### src/rtl/alu_seq_pkg.sv
// Shared types and constants for the ALU command sequencer.
package alu_seq_pkg;

  localparam int unsigned DATA_W = 16;
  localparam int unsigned OP_W   = 4;
  localparam int unsigned RES_W  = 32;
  localparam int unsigned ERR_W  = 2;
  localparam int unsigned TAG_W  = 2;

  localparam logic [OP_W-1:0] OP_ADD = 4'd0;
  localparam logic [OP_W-1:0] OP_MOD = 4'd1;
  localparam logic [OP_W-1:0] OP_DIV = 4'd2;
  localparam logic [OP_W-1:0] OP_MUL = 4'd4;
  localparam logic [OP_W-1:0] OP_SUB = 4'd8;

  localparam logic [ERR_W-1:0] ERR_NONE    = 2'b00;
  localparam logic [ERR_W-1:0] ERR_OVF     = 2'b01;
  localparam logic [ERR_W-1:0] ERR_DIV0    = 2'b10;
  localparam logic [ERR_W-1:0] ERR_ILLEGAL = 2'b11;

  typedef enum logic [2:0] {
    ST_IDLE,
    ST_DRIVE,
    ST_SETTLE,
    ST_CAPTURE,
    ST_HOLD
  } state_t;

  // One queued command: operands, op code and its sequence tag.
  typedef struct packed {
    logic [TAG_W-1:0]  tag;
    logic [OP_W-1:0]   op;
    logic [DATA_W-1:0] b;
    logic [DATA_W-1:0] a;
  } cmd_t;

  function automatic logic is_legal_op(input logic [OP_W-1:0] op);
    return (op == OP_ADD) || (op == OP_MOD) || (op == OP_DIV) ||
           (op == OP_MUL) || (op == OP_SUB);
  endfunction

  // Error code with priority illegal > divide-by-zero > overflow.
  function automatic logic [ERR_W-1:0] err_code(input logic [OP_W-1:0] op,
                                                input logic             b_zero,
                                                input logic             ovf);
    if (!is_legal_op(op))                               return ERR_ILLEGAL;
    else if (((op == OP_MOD) || (op == OP_DIV)) && b_zero) return ERR_DIV0;
    else if (((op == OP_ADD) || (op == OP_SUB)) && ovf)    return ERR_OVF;
    else                                                return ERR_NONE;
  endfunction

endpackage

### src/rtl/alu_cmd_fifo.sv
// Command FIFO; full/empty come from an occupancy count, pointers wrap modulo DEPTH.
module alu_cmd_fifo
  import alu_seq_pkg::*;
#(
  parameter int unsigned DEPTH = 4
) (
  input  logic clk,
  input  logic rst,
  input  logic push,
  input  logic pop,
  input  cmd_t wdata,
  output cmd_t rdata,
  output logic full,
  output logic empty
);

  localparam int unsigned PTR_W = $clog2(DEPTH);
  localparam int unsigned CNT_W = $clog2(DEPTH + 1);

  cmd_t             mem [DEPTH];
  logic [PTR_W-1:0] wr_ptr;
  logic [PTR_W-1:0] rd_ptr;
  logic [CNT_W-1:0] count;
  logic             push_ok;
  logic             pop_ok;

  assign full    = (count == CNT_W'(DEPTH));
  assign empty   = (count == '0);
  assign push_ok = push && !full;
  assign pop_ok  = pop && !empty;
  assign rdata   = mem[rd_ptr];

  // Pointer and occupancy bookkeeping.
  always_ff @(posedge clk) begin
    if (rst) begin
      wr_ptr <= '0;
      rd_ptr <= '0;
      count  <= '0;
    end else begin
      if (push_ok) wr_ptr <= (wr_ptr == PTR_W'(DEPTH - 1)) ? '0 : wr_ptr + PTR_W'(1);
      if (pop_ok)  rd_ptr <= (rd_ptr == PTR_W'(DEPTH - 1)) ? '0 : rd_ptr + PTR_W'(1);
      case ({push_ok, pop_ok})
        2'b10:   count <= count + CNT_W'(1);
        2'b01:   count <= count - CNT_W'(1);
        default: count <= count;
      endcase
    end
  end

  // Storage array; contents are don't-care until written.
  always_ff @(posedge clk) begin
    if (push_ok) mem[wr_ptr] <= wdata;
  end

endmodule

### src/rtl/alu_cmd_sequencer.sv
// Queues ALU commands, drives them to an external ALU, waits for settling and returns tagged responses.
module alu_cmd_sequencer
  import alu_seq_pkg::*;
#(
  parameter int unsigned FIFO_DEPTH    = 4,
  parameter int unsigned SETTLE_CYCLES = 2
) (
  input  logic              clk,
  input  logic              rst,
  input  logic              cmd_valid,
  output logic              cmd_ready,
  input  logic [DATA_W-1:0] cmd_a,
  input  logic [DATA_W-1:0] cmd_b,
  input  logic [OP_W-1:0]   cmd_op,
  output logic [DATA_W-1:0] alu_a,
  output logic [DATA_W-1:0] alu_b,
  output logic [OP_W-1:0]   alu_op,
  input  logic [RES_W-1:0]  alu_r,
  input  logic              alu_error,
  output logic              rsp_valid,
  input  logic              rsp_ready,
  output logic [RES_W-1:0]  rsp_result,
  output logic [ERR_W-1:0]  rsp_err,
  output logic [TAG_W-1:0]  rsp_tag,
  output logic              busy
);

  localparam int unsigned SET_W = (SETTLE_CYCLES > 1) ? $clog2(SETTLE_CYCLES) : 1;

  state_t           state;
  state_t           state_next;
  cmd_t             head;
  cmd_t             wr_cmd;
  logic             fifo_full;
  logic             fifo_empty;
  logic             push;
  logic             pop;
  logic             load_settle;
  logic             capture;
  logic             release_rsp;
  logic [TAG_W-1:0] tag_cnt;
  logic [TAG_W-1:0] cur_tag;
  logic [SET_W-1:0] settle_cnt;

  assign cmd_ready = !fifo_full;
  assign push      = cmd_valid && !fifo_full;
  assign wr_cmd    = '{tag: tag_cnt, op: cmd_op, b: cmd_b, a: cmd_a};
  assign busy      = (state != ST_IDLE) || !fifo_empty;

  alu_cmd_fifo #(
    .DEPTH (FIFO_DEPTH)
  ) u_fifo (
    .clk   (clk),
    .rst   (rst),
    .push  (push),
    .pop   (pop),
    .wdata (wr_cmd),
    .rdata (head),
    .full  (fifo_full),
    .empty (fifo_empty)
  );

  // State register.
  always_ff @(posedge clk) begin
    if (rst) state <= ST_IDLE;
    else     state <= state_next;
  end

  // Next-state logic.
  always_comb begin
    state_next = state;
    unique case (state)
      ST_IDLE:    if (!fifo_empty) state_next = ST_DRIVE;
      ST_DRIVE:   state_next = ST_SETTLE;
      ST_SETTLE:  if (settle_cnt == '0) state_next = ST_CAPTURE;
      ST_CAPTURE: state_next = ST_HOLD;
      ST_HOLD:    if (rsp_ready) state_next = ST_IDLE;
      default:    state_next = ST_IDLE;
    endcase
  end

  // Per-state control strobes for the datapath.
  always_comb begin
    pop         = 1'b0;
    load_settle = 1'b0;
    capture     = 1'b0;
    release_rsp = 1'b0;
    unique case (state)
      ST_IDLE:    pop         = !fifo_empty;
      ST_DRIVE:   load_settle = 1'b1;
      ST_CAPTURE: capture     = 1'b1;
      ST_HOLD:    release_rsp = rsp_ready;
      default:    pop         = 1'b0;
    endcase
  end

  // Operand, settle, tag and response registers.
  always_ff @(posedge clk) begin
    if (rst) begin
      tag_cnt    <= '0;
      cur_tag    <= '0;
      settle_cnt <= '0;
      alu_a      <= '0;
      alu_b      <= '0;
      alu_op     <= '0;
      rsp_valid  <= 1'b0;
      rsp_result <= '0;
      rsp_err    <= ERR_NONE;
      rsp_tag    <= '0;
    end else begin
      if (push) tag_cnt <= tag_cnt + TAG_W'(1);
      if (pop) begin
        alu_a   <= head.a;
        alu_b   <= head.b;
        alu_op  <= head.op;
        cur_tag <= head.tag;
      end
      if (load_settle)                                 settle_cnt <= SET_W'(SETTLE_CYCLES - 1);
      else if (state == ST_SETTLE && settle_cnt != '0) settle_cnt <= settle_cnt - SET_W'(1);
      if (capture) begin
        rsp_valid  <= 1'b1;
        rsp_result <= is_legal_op(alu_op) ? alu_r : '0;
        rsp_err    <= err_code(alu_op, (alu_b == '0), alu_error);
        rsp_tag    <= cur_tag;
      end else if (release_rsp) begin
        rsp_valid  <= 1'b0;
      end
    end
  end

endmodule
### config.mk
export PLATFORM = ihp-sg13g2
export DESIGN_NAME = alu_cmd_sequencer
export DESIGN_NICKNAME = d
export VERILOG_FILES = /design/src/rtl/alu_seq_pkg.sv /design/src/rtl/alu_cmd_fifo.sv /design/src/rtl/alu_cmd_sequencer.sv
export SDC_FILE = /design/constraint.sdc
export NUM_CORES = 1
export LEC_CHECK = 0
export BUFFER_PORTS_ARGS = -buffer_cell sg13g2_buf_4
export CORE_MARGIN = 25
export CORE_UTILIZATION = 40
export CTS_BUF_LIST = sg13g2_buf_4
export CTS_CLUSTER_SIZE = 5
export DETAILED_ROUTE_END_ITERATION = 10
export GPL_TIMING_DRIVEN = 0
export PLACE_DENSITY = 0.6
export SETUP_SLACK_MARGIN = 0.05
export SYNTH_ARGS = -nofsm -noshare
export SYNTH_HDL_FRONTEND = slang
export SYNTH_SLANG_ARGS = --single-unit
export TNS_END_PERCENT = 30
### constraint.sdc
create_clock -name clk -period 1.78 [get_ports clk]
set_clock_uncertainty 0.2 [all_clocks]
set_input_delay 0.267 -clock clk [delete_from_list [all_inputs] [get_ports clk]]
set_output_delay 0.267 -clock clk [all_outputs]
set_load 0.02 [all_outputs]
==> results of run 1 <==
## synth_stat cells (6+ instances only)
library cell  count
dfrbpq_1        240
mux2_1          154
nand2_1         116
a21oi_1          47
o21ai_1          42
inv_1            41
mux4_1           38
buf_1            20
buf_2            19
buf_8            15
nor2_1            9
buf_4             7
nor3_1            6
## worst max path at each step
stage               depth (start not counted)                    startpoint                           to
CTS                                        11  u_fifo.count[0]$_SDFFE_PP0P_  u_fifo.mem[1][27]$_DFFE_PP_
finish                                      9                     cmd_valid  u_fifo.mem[2][16]$_DFFE_PP_
global placement                            7         state[0]$_SDFFE_PP0P_        alu_a[0]$_SDFFE_PP0P_
global route                                9  u_fifo.count[0]$_SDFFE_PP0P_  u_fifo.mem[2][15]$_DFFE_PP_
detailed placement                         11  u_fifo.count[0]$_SDFFE_PP0P_  u_fifo.mem[2][35]$_DFFE_PP_
floorplan                                   8  u_fifo.count[2]$_SDFFE_PP0P_  u_fifo.mem[2][36]$_DFFE_PP_
## state kept, by name, indices dropped and copies added (netlist names), 2 cells and up
register and count:
u_fifo.mem 152, rsp_result 32, alu_a 16, alu_b 16, alu_op 4, state 3
u_fifo.count 3, cur_tag 2, rsp_err 2, rsp_tag 2, tag_cnt 2, u_fifo.rd_ptr 2
u_fifo.wr_ptr 2
## power groups by stage
stage / clock network (uW) / logic (uW) / registers (uW)
2_1_floorplan: 0 / 2270 / 9710
3_3_place_gp: 0 / 3440 / 9710
3_5_place_dp: 0 / 3590 / 9740
4_1_cts: 2720 / 3790 / 9650
5_1_grt: 2960 / 4100 / 9750
6_report: 2660 / 3750 / 9630
## cell type report
type / instances / area (um^2)
buffer: 62 / 818
clock buffer: 65 / 943
clock inverter: 3 / 21.8
fill: 2473 / 21200
inverter: 41 / 223
multi-input combinational: 458 / 6580
sequential: 240 / 11800
tie: 240 / 1740
timing repair buffer: 279 / 3970
## worst register-to-register path: cells and delay by family (launching register included)
kind | cells | stage delay (ps)
multiplexers | 1 | 220
AO/OA/AOI/OAI | 1 | 130
buffers and inverters | 5 | 600
AND/OR/NAND/NOR | 2 | 200
flip-flops | 1 | 190
## metal layers
metal   share of wire  vias to the layer above
Metal2           0.53                     3269
Metal5              0                        -
Metal4         0.0051                        0
Metal1              -                     3958
Metal3           0.47                       34
## through the flow
stage | total power (uW) | instance area (um^2) | util
4_1_cts | 16200 | 26000 | 0.549
6_report | 16100 | 26100 | 0.551
3_3_place_gp | 13200 | 23200 | 0.492
3_5_place_dp | 13300 | 23600 | 0.499
5_1_grt | 16800 | 26100 | 0.551
2_1_floorplan | 12000 | 21100 | -
## repair_timing
action                                 in CTS  in global routing
pin swaps                                   5                  4
gates resized for setup                    45                 13
hold buffers                               72                  0
setup buffers                               9                  4
setup endpoints to repair                 164                118
endpoints found under the hold margin     181                  0
## logic make-up (layout without fill, tap and decap cells)
logic type / after synthesis / in the layout
compound gates: 95 / 95
xor+xnor: 6 / 6
buf+inv: 103 / 450
flops: 240 / 240
mux: 192 / 192
other cells: 1 / 240
simple gates: 165 / 165
==> results.json, run 1 <==
{
  "outcome": "completed",
  "io_buffers": 146,
  "synthSimpleGateAreaFrac": 0.0698,
  "synth_comb_area_leader": "multiplexers",
  "setup_tns_ps": 0,
  "clk_latency_ps": 390,
  "max_freq_ghz": 0.597,
  "ys_ff_latch": 240,
  "cp.buffers_inverters": 6,
  "yosys_warnings": 1,
  "drv_cap": 0,
  "syn_area_um2": 19400,
  "crit_fanout": 8,
  "htreeDepth": 3,
  "comb_power_share": 0.234,
  "netlist_top_cells_area": "dfrbpq_1 61%, mux2_1 14%, mux4_1 7.5%",
  "finalCritPeriodShare": 0.941,
  "cts_made_buffers": 58,
  "switching_share": 0.213,
  "grt_pass1_vias": 7978,
  "route.metal3.wl_mm": 18.5,
  "r2r_cells": 9,
  "clkTransAtPathRegs_ps": 40,
  "crit_required_ps": 1850,
  "drtAntennaViolNets": 0,
  "relSlewSlack": 0.826,
  "syn_area_per_cell_um2": 24.2,
  "setup_viol": 0,
  "viasPerCell": 5.23,
  "num_vias": 7261,
  "fp.dieW_um": 270,
  "ys.flop_type": "dfrbpq_1",
  "synth_compound_gate_area_share": 0.0460,
  "layout.nets": 1453,
  "gr-max-usage-layer": "Metal2",
  "yosysTopAreaCell": "dfrbpq_1",
  "path_cells": "dlygate4sd3_1 -> buf_4 -> inv_1 -> a21oi_2 -> and3_1 -> buf_4 -> buf_8 -> buf_1 -> mux2_1",
  "rr_endpoint": "u_fifo.mem[2][16]$_DFFE_PP_",
  "gr-total-overflow": 0,
  "metal3_usage": 0.119,
  "hold_depth": 2,
  "yosysUniqueCellTypes": 34,
  "worst_setup_path_start_kind": "input port",
  "metal4_usage": 0,
  "io_pins": 148,
  "grt_pass1_wl_mm": 59.2,
  "min_path_type": "reg2reg",
  "gr-usage-all-layers": 0.0707,
  "slew_viol_final": 0,
  "p_clk_frac": 0.166,
  "drive_gt1_frac": 0.211,
  "route.metal4.wl_um": 201,
  "drcViolationCount": 0,
  "p_sw_uw": 3420,
  "rrSetupSlack_ps": 120,
  "initial_core_util": 0.410,
  "criticalPathCategory": "in2reg",
  "ir_drop_v": 0.0114,
  "antenna_found_initial": 0,
  "die_h_um": 270,
  "rsz0062_at_grt": "true",
  "coreArea_um2": 47300,
  "clock-sinks": 240,
  "wl_mm": 39.4,
  "post_drt_wl_per_cell_um": 28.4,
  "grt_max_degree": 9,
  "r2r_start": "u_fifo.count[0]$_SDFFE_PP0P_",
  "use_metal2": 0.168,
  "hold_end": "rsp_result[22]$_SDFFE_PP0P_",
  "taps": 0,
  "hold_viol": 0,
  "metal2Wirelength_mm": 20.7,
  "syn2layout_area_growth_pct": 34.5,
  "p_seq_frac": 0.600,
  "most-common-layout-cells": "240 x dfrbpq_1, 240 x tiehi, 227 x buf_4",
  "hpwl_mm": 29.6,
  "drv_fanout": 0,
  "hold_start": "rsp_result[22]$_SDFFE_PP0P_",
  "pwr_density_cell_nw_per_um2": 616,
  "gp_congestion": 0.568,
  "muxShareOfSynthArea": 0.219,
  "worstPathArrival_ps": 1740,
  "dr.pass1.iters": 4,
  "ys_seq_area_frac": 0.607,
  "rows": 57,
  "synth_cells": 802,
  "hold_slack_ps": 86.1,
  "leakage_uw": 1.52,
  "critical-path-top-delay-family": "buffers and inverters",
  "netlist.area_leader.share": 0.607,
  "fin_ws_ps": 105,
  "crit_path_end_kind": "flip-flop",
  "diodes": 0,
  "cts-root-buf": "buf_4",
  "crit_top_cell": "buf_4",
  "place_inst": 1235,
  "synth-xor-area-share": 0.00449,
  "intPower_uw": 12600,
  "drtIter0Drc": 213,
  "cts_buffer_depth": 3,
  "final_cells": 1388,
  "min_period_ps": 1670,
  "cp_slowest_stage_delay_ps": 370,
  "worst_pin_slew_ps": 437,
  "pre_cts_slack_ps": -467,
  "slowest_stage": "dlygate4sd3_1",
  "die_area_um2": 73000,
  "tritoncts": "done"
}
(Power assumes the default switching activity.)
==> run 2, diff against run 1 <==
--- a/config.mk
+++ b/config.mk
@@ -6,13 +6,14 @@
 export NUM_CORES = 1
 export LEC_CHECK = 0
 export BUFFER_PORTS_ARGS = -buffer_cell sg13g2_buf_4
+export CAP_MARGIN = 25
 export CORE_MARGIN = 25
-export CORE_UTILIZATION = 40
+export CORE_UTILIZATION = 51
 export CTS_BUF_LIST = sg13g2_buf_4
 export CTS_CLUSTER_SIZE = 5
 export DETAILED_ROUTE_END_ITERATION = 10
 export GPL_TIMING_DRIVEN = 0
-export PLACE_DENSITY = 0.6
+export PLACE_DENSITY = 0.74
 export SETUP_SLACK_MARGIN = 0.05
 export SYNTH_ARGS = -nofsm -noshare
 export SYNTH_HDL_FRONTEND = slang
==> run 2 against run 1 <==
Against the previous run:
- clock power is 9.0% lower
- non-clock buffer count fell by 2
- utilization increased by 14 points
- fmax decreased by 0.10%
- sequential cell count unchanged
- worst setup slack got worse by 1.7 ps
- total power fell by 1.8%
- combinational power decreased by 1%
- clock-buffer cell count shrank 8
- largest cell class unchanged
- register-to-register slack about the same
- cell area down 0.79%
- cell count decreased by 0.94%
==> results.json, run 2 (synthesized netlist as in run 1, its figures left out) <==
{
  "outcome": "completed",
  "slew_viol_final": 0,
  "fp.dieW_um": 245,
  "drv_cap": 0,
  "path_cells": "dlygate4sd3_1 -> buf_4 -> inv_1 -> a21oi_2 -> and3_1 -> buf_4 -> buf_8 -> buf_1 -> mux2_1",
  "post_drt_wl_per_cell_um": 27.8,
  "worst_pin_slew_ps": 449,
  "nFillCells": 1592,
  "taps": 0,
  "grt_max_degree": 9,
  "die_area_um2": 60000,
  "slowest_stage": "dlygate4sd3_1",
  "min_path_type": "reg2reg",
  "worst_setup_path_start_kind": "input port",
  "cp_slowest_stage_delay_ps": 370,
  "max_freq_ghz": 0.597,
  "ir_drop_v": 0.0153,
  "grt_pass1_wl_mm": 58.1,
  "rows": 51,
  "cts_made_buffers": 57,
  "hold_depth": 2,
  "gr-usage-all-layers": 0.0828,
  "grt_pass1_vias": 7962,
  "fin_area_um2": 25900,
  "hold_slack_ps": 89.1,
  "drcViolationCount": 0,
  "io_buffers": 146,
  "syn2layout_area_growth_pct": 33.4,
  "layout.nets": 1450,
  "relSlewSlack": 0.821,
  "r2r_start": "u_fifo.count[0]$_SDFFE_PP0P_",
  "coreArea_um2": 37500,
  "initial_core_util": 0.517,
  "gp_congestion": 0.579,
  "htreeDepth": 3,
  "cts_buffer_depth": 3,
  "finalCritPeriodShare": 0.942,
  "drive_gt1_frac": 0.202,
  "top_register": "u_fifo.mem",
  "tritoncts": "done",
  "most-common-layout-cells": "240 x dfrbpq_1, 240 x tiehi, 218 x buf_4",
  "die_h_um": 245,
  "min_period_ps": 1680,
  "drtAntennaViolNets": 0,
  "wl_mm": 38.2,
  "rrSetupSlack_ps": 110,
  "critPathLaunch": "cmd_valid",
  "clk_latency_ps": 380,
  "placedInstanceArea_um2": 23600,
  "fin_total_pwr_uw": 15800,
  "viasPerCell": 5.32,
  "hpwl_mm": 28.7,
  "clock-sinks": 240,
  "hold_viol": 0,
  "largest_reg_flops": 152,
  "dr.pass1.iters": 4,
  "crit_fanout": 8,
  "io_pins": 148,
  "r2r_cells": 11,
  "crit_required_ps": 1840,
  "drv_fanout": 0,
  "rsz0062_at_grt": "true",
  "num_vias": 7319,
  "criticalPathCategory": "in2reg",
  "setup_viol": 0,
  "antenna_found_initial": 0,
  "rr_endpoint": "u_fifo.mem[0][15]$_DFFE_PP_",
  "reg_top3": "u_fifo.mem x152, rsp_result x32",
  "diodes": 0,
  "cts-root-buf": "buf_4",
  "crit_top_cell": "buf_4",
  "drtIter0Drc": 247,
  "hold_start": "rsp_result[24]$_SDFFE_PP0P_",
  "pwr_density_cell_nw_per_um2": 610,
  "crit_path_end_kind": "flip-flop",
  "leakage_uw": 0.937,
  "gr-total-overflow": 0,
  "worstPathArrival_ps": 1740,
  "endpoint": "u_fifo.mem[2][13]$_DFFE_PP_",
  "clkTransAtPathRegs_ps": 40
}
## run 2: cell count changes in the layout (fill, tap and decap cells not counted), sizes merged
cell,previous run,this run
buf,334,324
inv,44,41
## run 2: repair_timing
| item | 4_1_cts | 5_1_grt |
|---|---|---|
| gates resized for setup | 32 | 16 |
| hold buffers | 72 | 0 |
| setup endpoints to repair | 148 | 133 |
| setup buffers | 8 | 3 |
| pin swaps | 3 | 3 |
| endpoints found under the hold margin | 182 | 0 |
| gates cloned | 0 | 0 |
## run 2: area by class of cell
class / instances / area [um^2] / share of cell area
Sequential cell: 240 / 11800 / 0.455
Clock buffer: 57 / 827 / 0.0320
Inverter: 41 / 223 / 0.00863
Multi-Input combinational cell: 458 / 6570 / 0.254
Tie cell: 240 / 1740 / 0.0674
Buffer: 62 / 818 / 0.0316
Timing Repair Buffer: 277 / 3920 / 0.151
## run 2: how the worst min path moves through the flow
stage                                       end  slack, ps
finish              rsp_result[24]$_SDFFE_PP0P_         90
global route        rsp_result[26]$_SDFFE_PP0P_        100
CTS                 rsp_result[19]$_SDFFE_PP0P_         90
detailed placement  rsp_result[18]$_SDFFE_PP0P_         80
global placement    rsp_result[21]$_SDFFE_PP0P_         80
floorplan               cur_tag[0]$_SDFFE_PP0P_         80
## run 2: metrics by stage
stage | instances | utilization | TNS [ps] | worst slack (ps)
2_1_floorplan | 1041 | - | 0 | 451
3_3_place_gp | 1187 | 0.620 | 0 | 273
3_5_place_dp | 1235 | 0.629 | -30560 | -448
4_1_cts | 1372 | 0.688 | 0 | 20.3
5_1_grt | 1375 | 0.690 | 0 | 11.6
6_report | 1375 | 0.690 | 0 | 104
## run 2: worst max-delay path, delay by kind of cell
kind / cells / cell delay, ps
multiplexers: 1 / 220
AND/OR/NAND/NOR: 1 / 150
AO/OA/AOI/OAI: 1 / 110
buffers and inverters: 6 / 990
## run 2: power by group
group	total, uW	switching (uW)	internal [uW]
sequential	9640	501	9140
clock	2420	1250	1170
combinational	3710	1590	2110
## run 2: layer usage
| metal | global-route usage | wire, um | up-vias |
|---|---|---|---|
| Metal1 | - | - | 3938 |
| Metal3 | 0.138 | 17300 | 80 |
| Metal4 | 0 | 465 | 0 |
| Metal5 | 0 | 0 | - |
| Metal2 | 0.199 | 20500 | 3301 |
==> run 3, diff against run 2 <==
--- a/config.mk
+++ b/config.mk
@@ -8,12 +8,12 @@
 export BUFFER_PORTS_ARGS = -buffer_cell sg13g2_buf_4
 export CAP_MARGIN = 25
 export CORE_MARGIN = 25
-export CORE_UTILIZATION = 51
+export CORE_UTILIZATION = 60
 export CTS_BUF_LIST = sg13g2_buf_4
 export CTS_CLUSTER_SIZE = 5
 export DETAILED_ROUTE_END_ITERATION = 10
 export GPL_TIMING_DRIVEN = 0
-export PLACE_DENSITY = 0.74
+export PLACE_DENSITY = 0.85
 export SETUP_SLACK_MARGIN = 0.05
 export SYNTH_ARGS = -nofsm -noshare
 export SYNTH_HDL_FRONTEND = slang
==> constraint.sdc (replaced) <==
create_clock -name clk -period 2 [get_ports clk]
set_clock_uncertainty 0.2 [all_clocks]
set_input_delay 0.3 -clock clk [delete_from_list [all_inputs] [get_ports clk]]
set_output_delay 0.3 -clock clk [all_outputs]
set_load 0.02 [all_outputs]
==> run 3 against run 2 <==
Against the previous run:
- utilization grew 12 points
- worst hold slack better by 6.4 ps
- largest cell class unchanged
- highest routed layer is now Metal5
- sequential share of layout area grew 0.39 points
- largest power group unchanged
- cell area fell by 0.84%
- critical path depth is 2 higher
- sequential cell count unchanged
- sequential power down 11%
- first-iteration DRC count up 31%
- via count grew 1.6%
==> results.json, run 3 (synthesized netlist as in run 1, its figures left out) <==
{
  "fin_util": 0.806,
  "top_register": "u_fifo.mem",
  "htreeDepth": 3,
  "outcome": "completed",
  "clock-sinks": 240,
  "wl_mm": 40.1,
  "post_drt_wl_per_cell_um": 29.4,
  "top_layer": "Metal5",
  "io_buffers": 146,
  "r2r_cells": 11,
  "hold_depth": 2,
  "leakage_uw": 0.599,
  "ir_drop_v": 0.00892,
  "hold_viol": 0,
  "min_period_ps": 1950,
  "setup_viol": 0,
  "initial_core_util": 0.609,
  "antenna_found_initial": 0,
  "diodes": 0,
  "cts_buffer_depth": 3,
  "io_pins": 148,
  "finalCritPeriodShare": 0.974,
  "metal2Wirelength_mm": 22.0,
  "fin_ws_ps": 51.2,
  "cts_made_buffers": 57,
  "drv_fanout": 0,
  "min_path_type": "reg2reg",
  "drtIter0Drc": 323,
  "hold_slack_ps": 95.4,
  "drv_cap": 0,
  "place_inst": 1235,
  "grt_pass1_vias": 8058,
  "pre_cts_slack_ps": -266,
  "viasPerCell": 5.45,
  "drive_gt1_frac": 0.195,
  "nFillCells": 1134,
  "hold_start": "rsp_result[10]$_SDFFE_PP0P_",
  "num_vias": 7438,
  "setup_tns_ps": 0,
  "gr-usage-all-layers": 0.0984,
  "relSlewSlack": 0.821,
  "rrSetupSlack_ps": 60,
  "tritoncts": "done",
  "largest_reg_flops": 152,
  "clkTransAtPathRegs_ps": 50,
  "most-common-layout-cells": "240 x dfrbpq_1, 240 x tiehi, 214 x buf_4",
  "reg_top3": "u_fifo.mem x152, rsp_result x32",
  "slew_viol_final": 0,
  "worst_setup_path_start_kind": "input port",
  "cts-root-buf": "buf_4",
  "rows": 47,
  "pwr_density_cell_nw_per_um2": 548,
  "hold_end": "rsp_result[10]$_SDFFE_PP0P_",
  "criticalPathCategory": "in2reg",
  "taps": 0,
  "crit_path_end_kind": "flip-flop",
  "layout.nets": 1441,
  "hpwl_mm": 29.0,
  "rsz0062_at_grt": "true",
  "gp_congestion": 0.560,
  "grt_pass1_wl_mm": 59.1,
  "final_cells": 1366,
  "syn2layout_area_growth_pct": 32.3,
  "route.metal3.wl_mm": 16.9,
  "crit_required_ps": 2040,
  "grt_max_degree": 9,
  "drcViolationCount": 0,
  "clk_latency_ps": 380,
  "coreArea_um2": 31800,
  "dr.pass1.iters": 4,
  "max_freq_ghz": 0.513,
  "r2r_start": "u_fifo.count[0]$_SDFFE_PP0P_",
  "fp.dieW_um": 230,
  "gr-total-overflow": 0,
  "crit_fanout": 8,
  "rr_endpoint": "u_fifo.mem[2][22]$_DFFE_PP_",
  "worst_pin_slew_ps": 449,
  "critPathLaunch": "cmd_valid",
  "die_h_um": 230,
  "die_area_um2": 52800,
  "route.metal4.wl_mm": 1.14,
  "drtAntennaViolNets": 0,
  "worstPathArrival_ps": 1990
}
run 3: critical path, stage by stage:
cell and delay, ps:
dlygate4sd3_1 370, buf_4 110, inv_1 70, a21oi_2 170
and3_1 180, buf_4 110, buf_16 80, buf_4 150
buf_8 110, buf_2 150, mux2_1 190
run 3: how the worst max path moves through the flow:
stage	endpoint	slack, ps
6_report	u_fifo.mem[2][22]$_DFFE_PP_	50
5_1_grt	u_fifo.mem[2][22]$_DFFE_PP_	5
4_1_cts	u_fifo.mem[0][23]$_DFFE_PP_	60
3_5_place_dp	u_fifo.mem[2][30]$_DFFE_PP_	-270
3_3_place_gp	u_fifo.mem[2][20]$_DFFE_PP_	470
2_1_floorplan	u_fifo.mem[2][36]$_DFFE_PP_	670
run 3: repair_timing:
item	4_1_cts	5_1_grt
setup buffers	1	2
endpoints found under the setup margin	80	77
pin swaps	0	2
hold buffers	70	1
resized for setup	16	3
endpoints found under the hold margin	179	1
run 3: cell type report:
type | count | area, um^2 | area share
Timing Repair Buffer | 268 | 3700 | 0.144
Tie cell | 240 | 1740 | 0.0679
Multi-Input combinational cell | 458 | 6570 | 0.256
Sequential cell | 240 | 11800 | 0.459
Buffer | 62 | 818 | 0.0319
Clock buffer | 57 | 827 | 0.0323
Inverter | 41 | 223 | 0.00870
run 3: power breakdown:
group | internal [uW] | total, uW | switching [uW]
combinational | 1840 | 3280 | 1440
clock | 1040 | 2170 | 1130
sequential | 8140 | 8600 | 460
total | 11000 | 14000 | 3020
run 3: routing by layer:
metal | vias to the layer above | GRT usage
Metal2 | 3385 | 0.254
Metal4 | 3 | 0.00218
Metal1 | 3917 | -
Metal5 | - | 0
Metal3 | 133 | 0.149
run 3: through the flow:
| step | power (uW) | instance area (um^2) |
|---|---|---|
| 3_3_place_gp | 11600 | 23200 |
| 6_report | 14000 | 25600 |
| 2_1_floorplan | 10700 | 21100 |
| 4_1_cts | 14000 | 25600 |
| 5_1_grt | 14600 | 25600 |
| 3_5_place_dp | 11800 | 23600 |
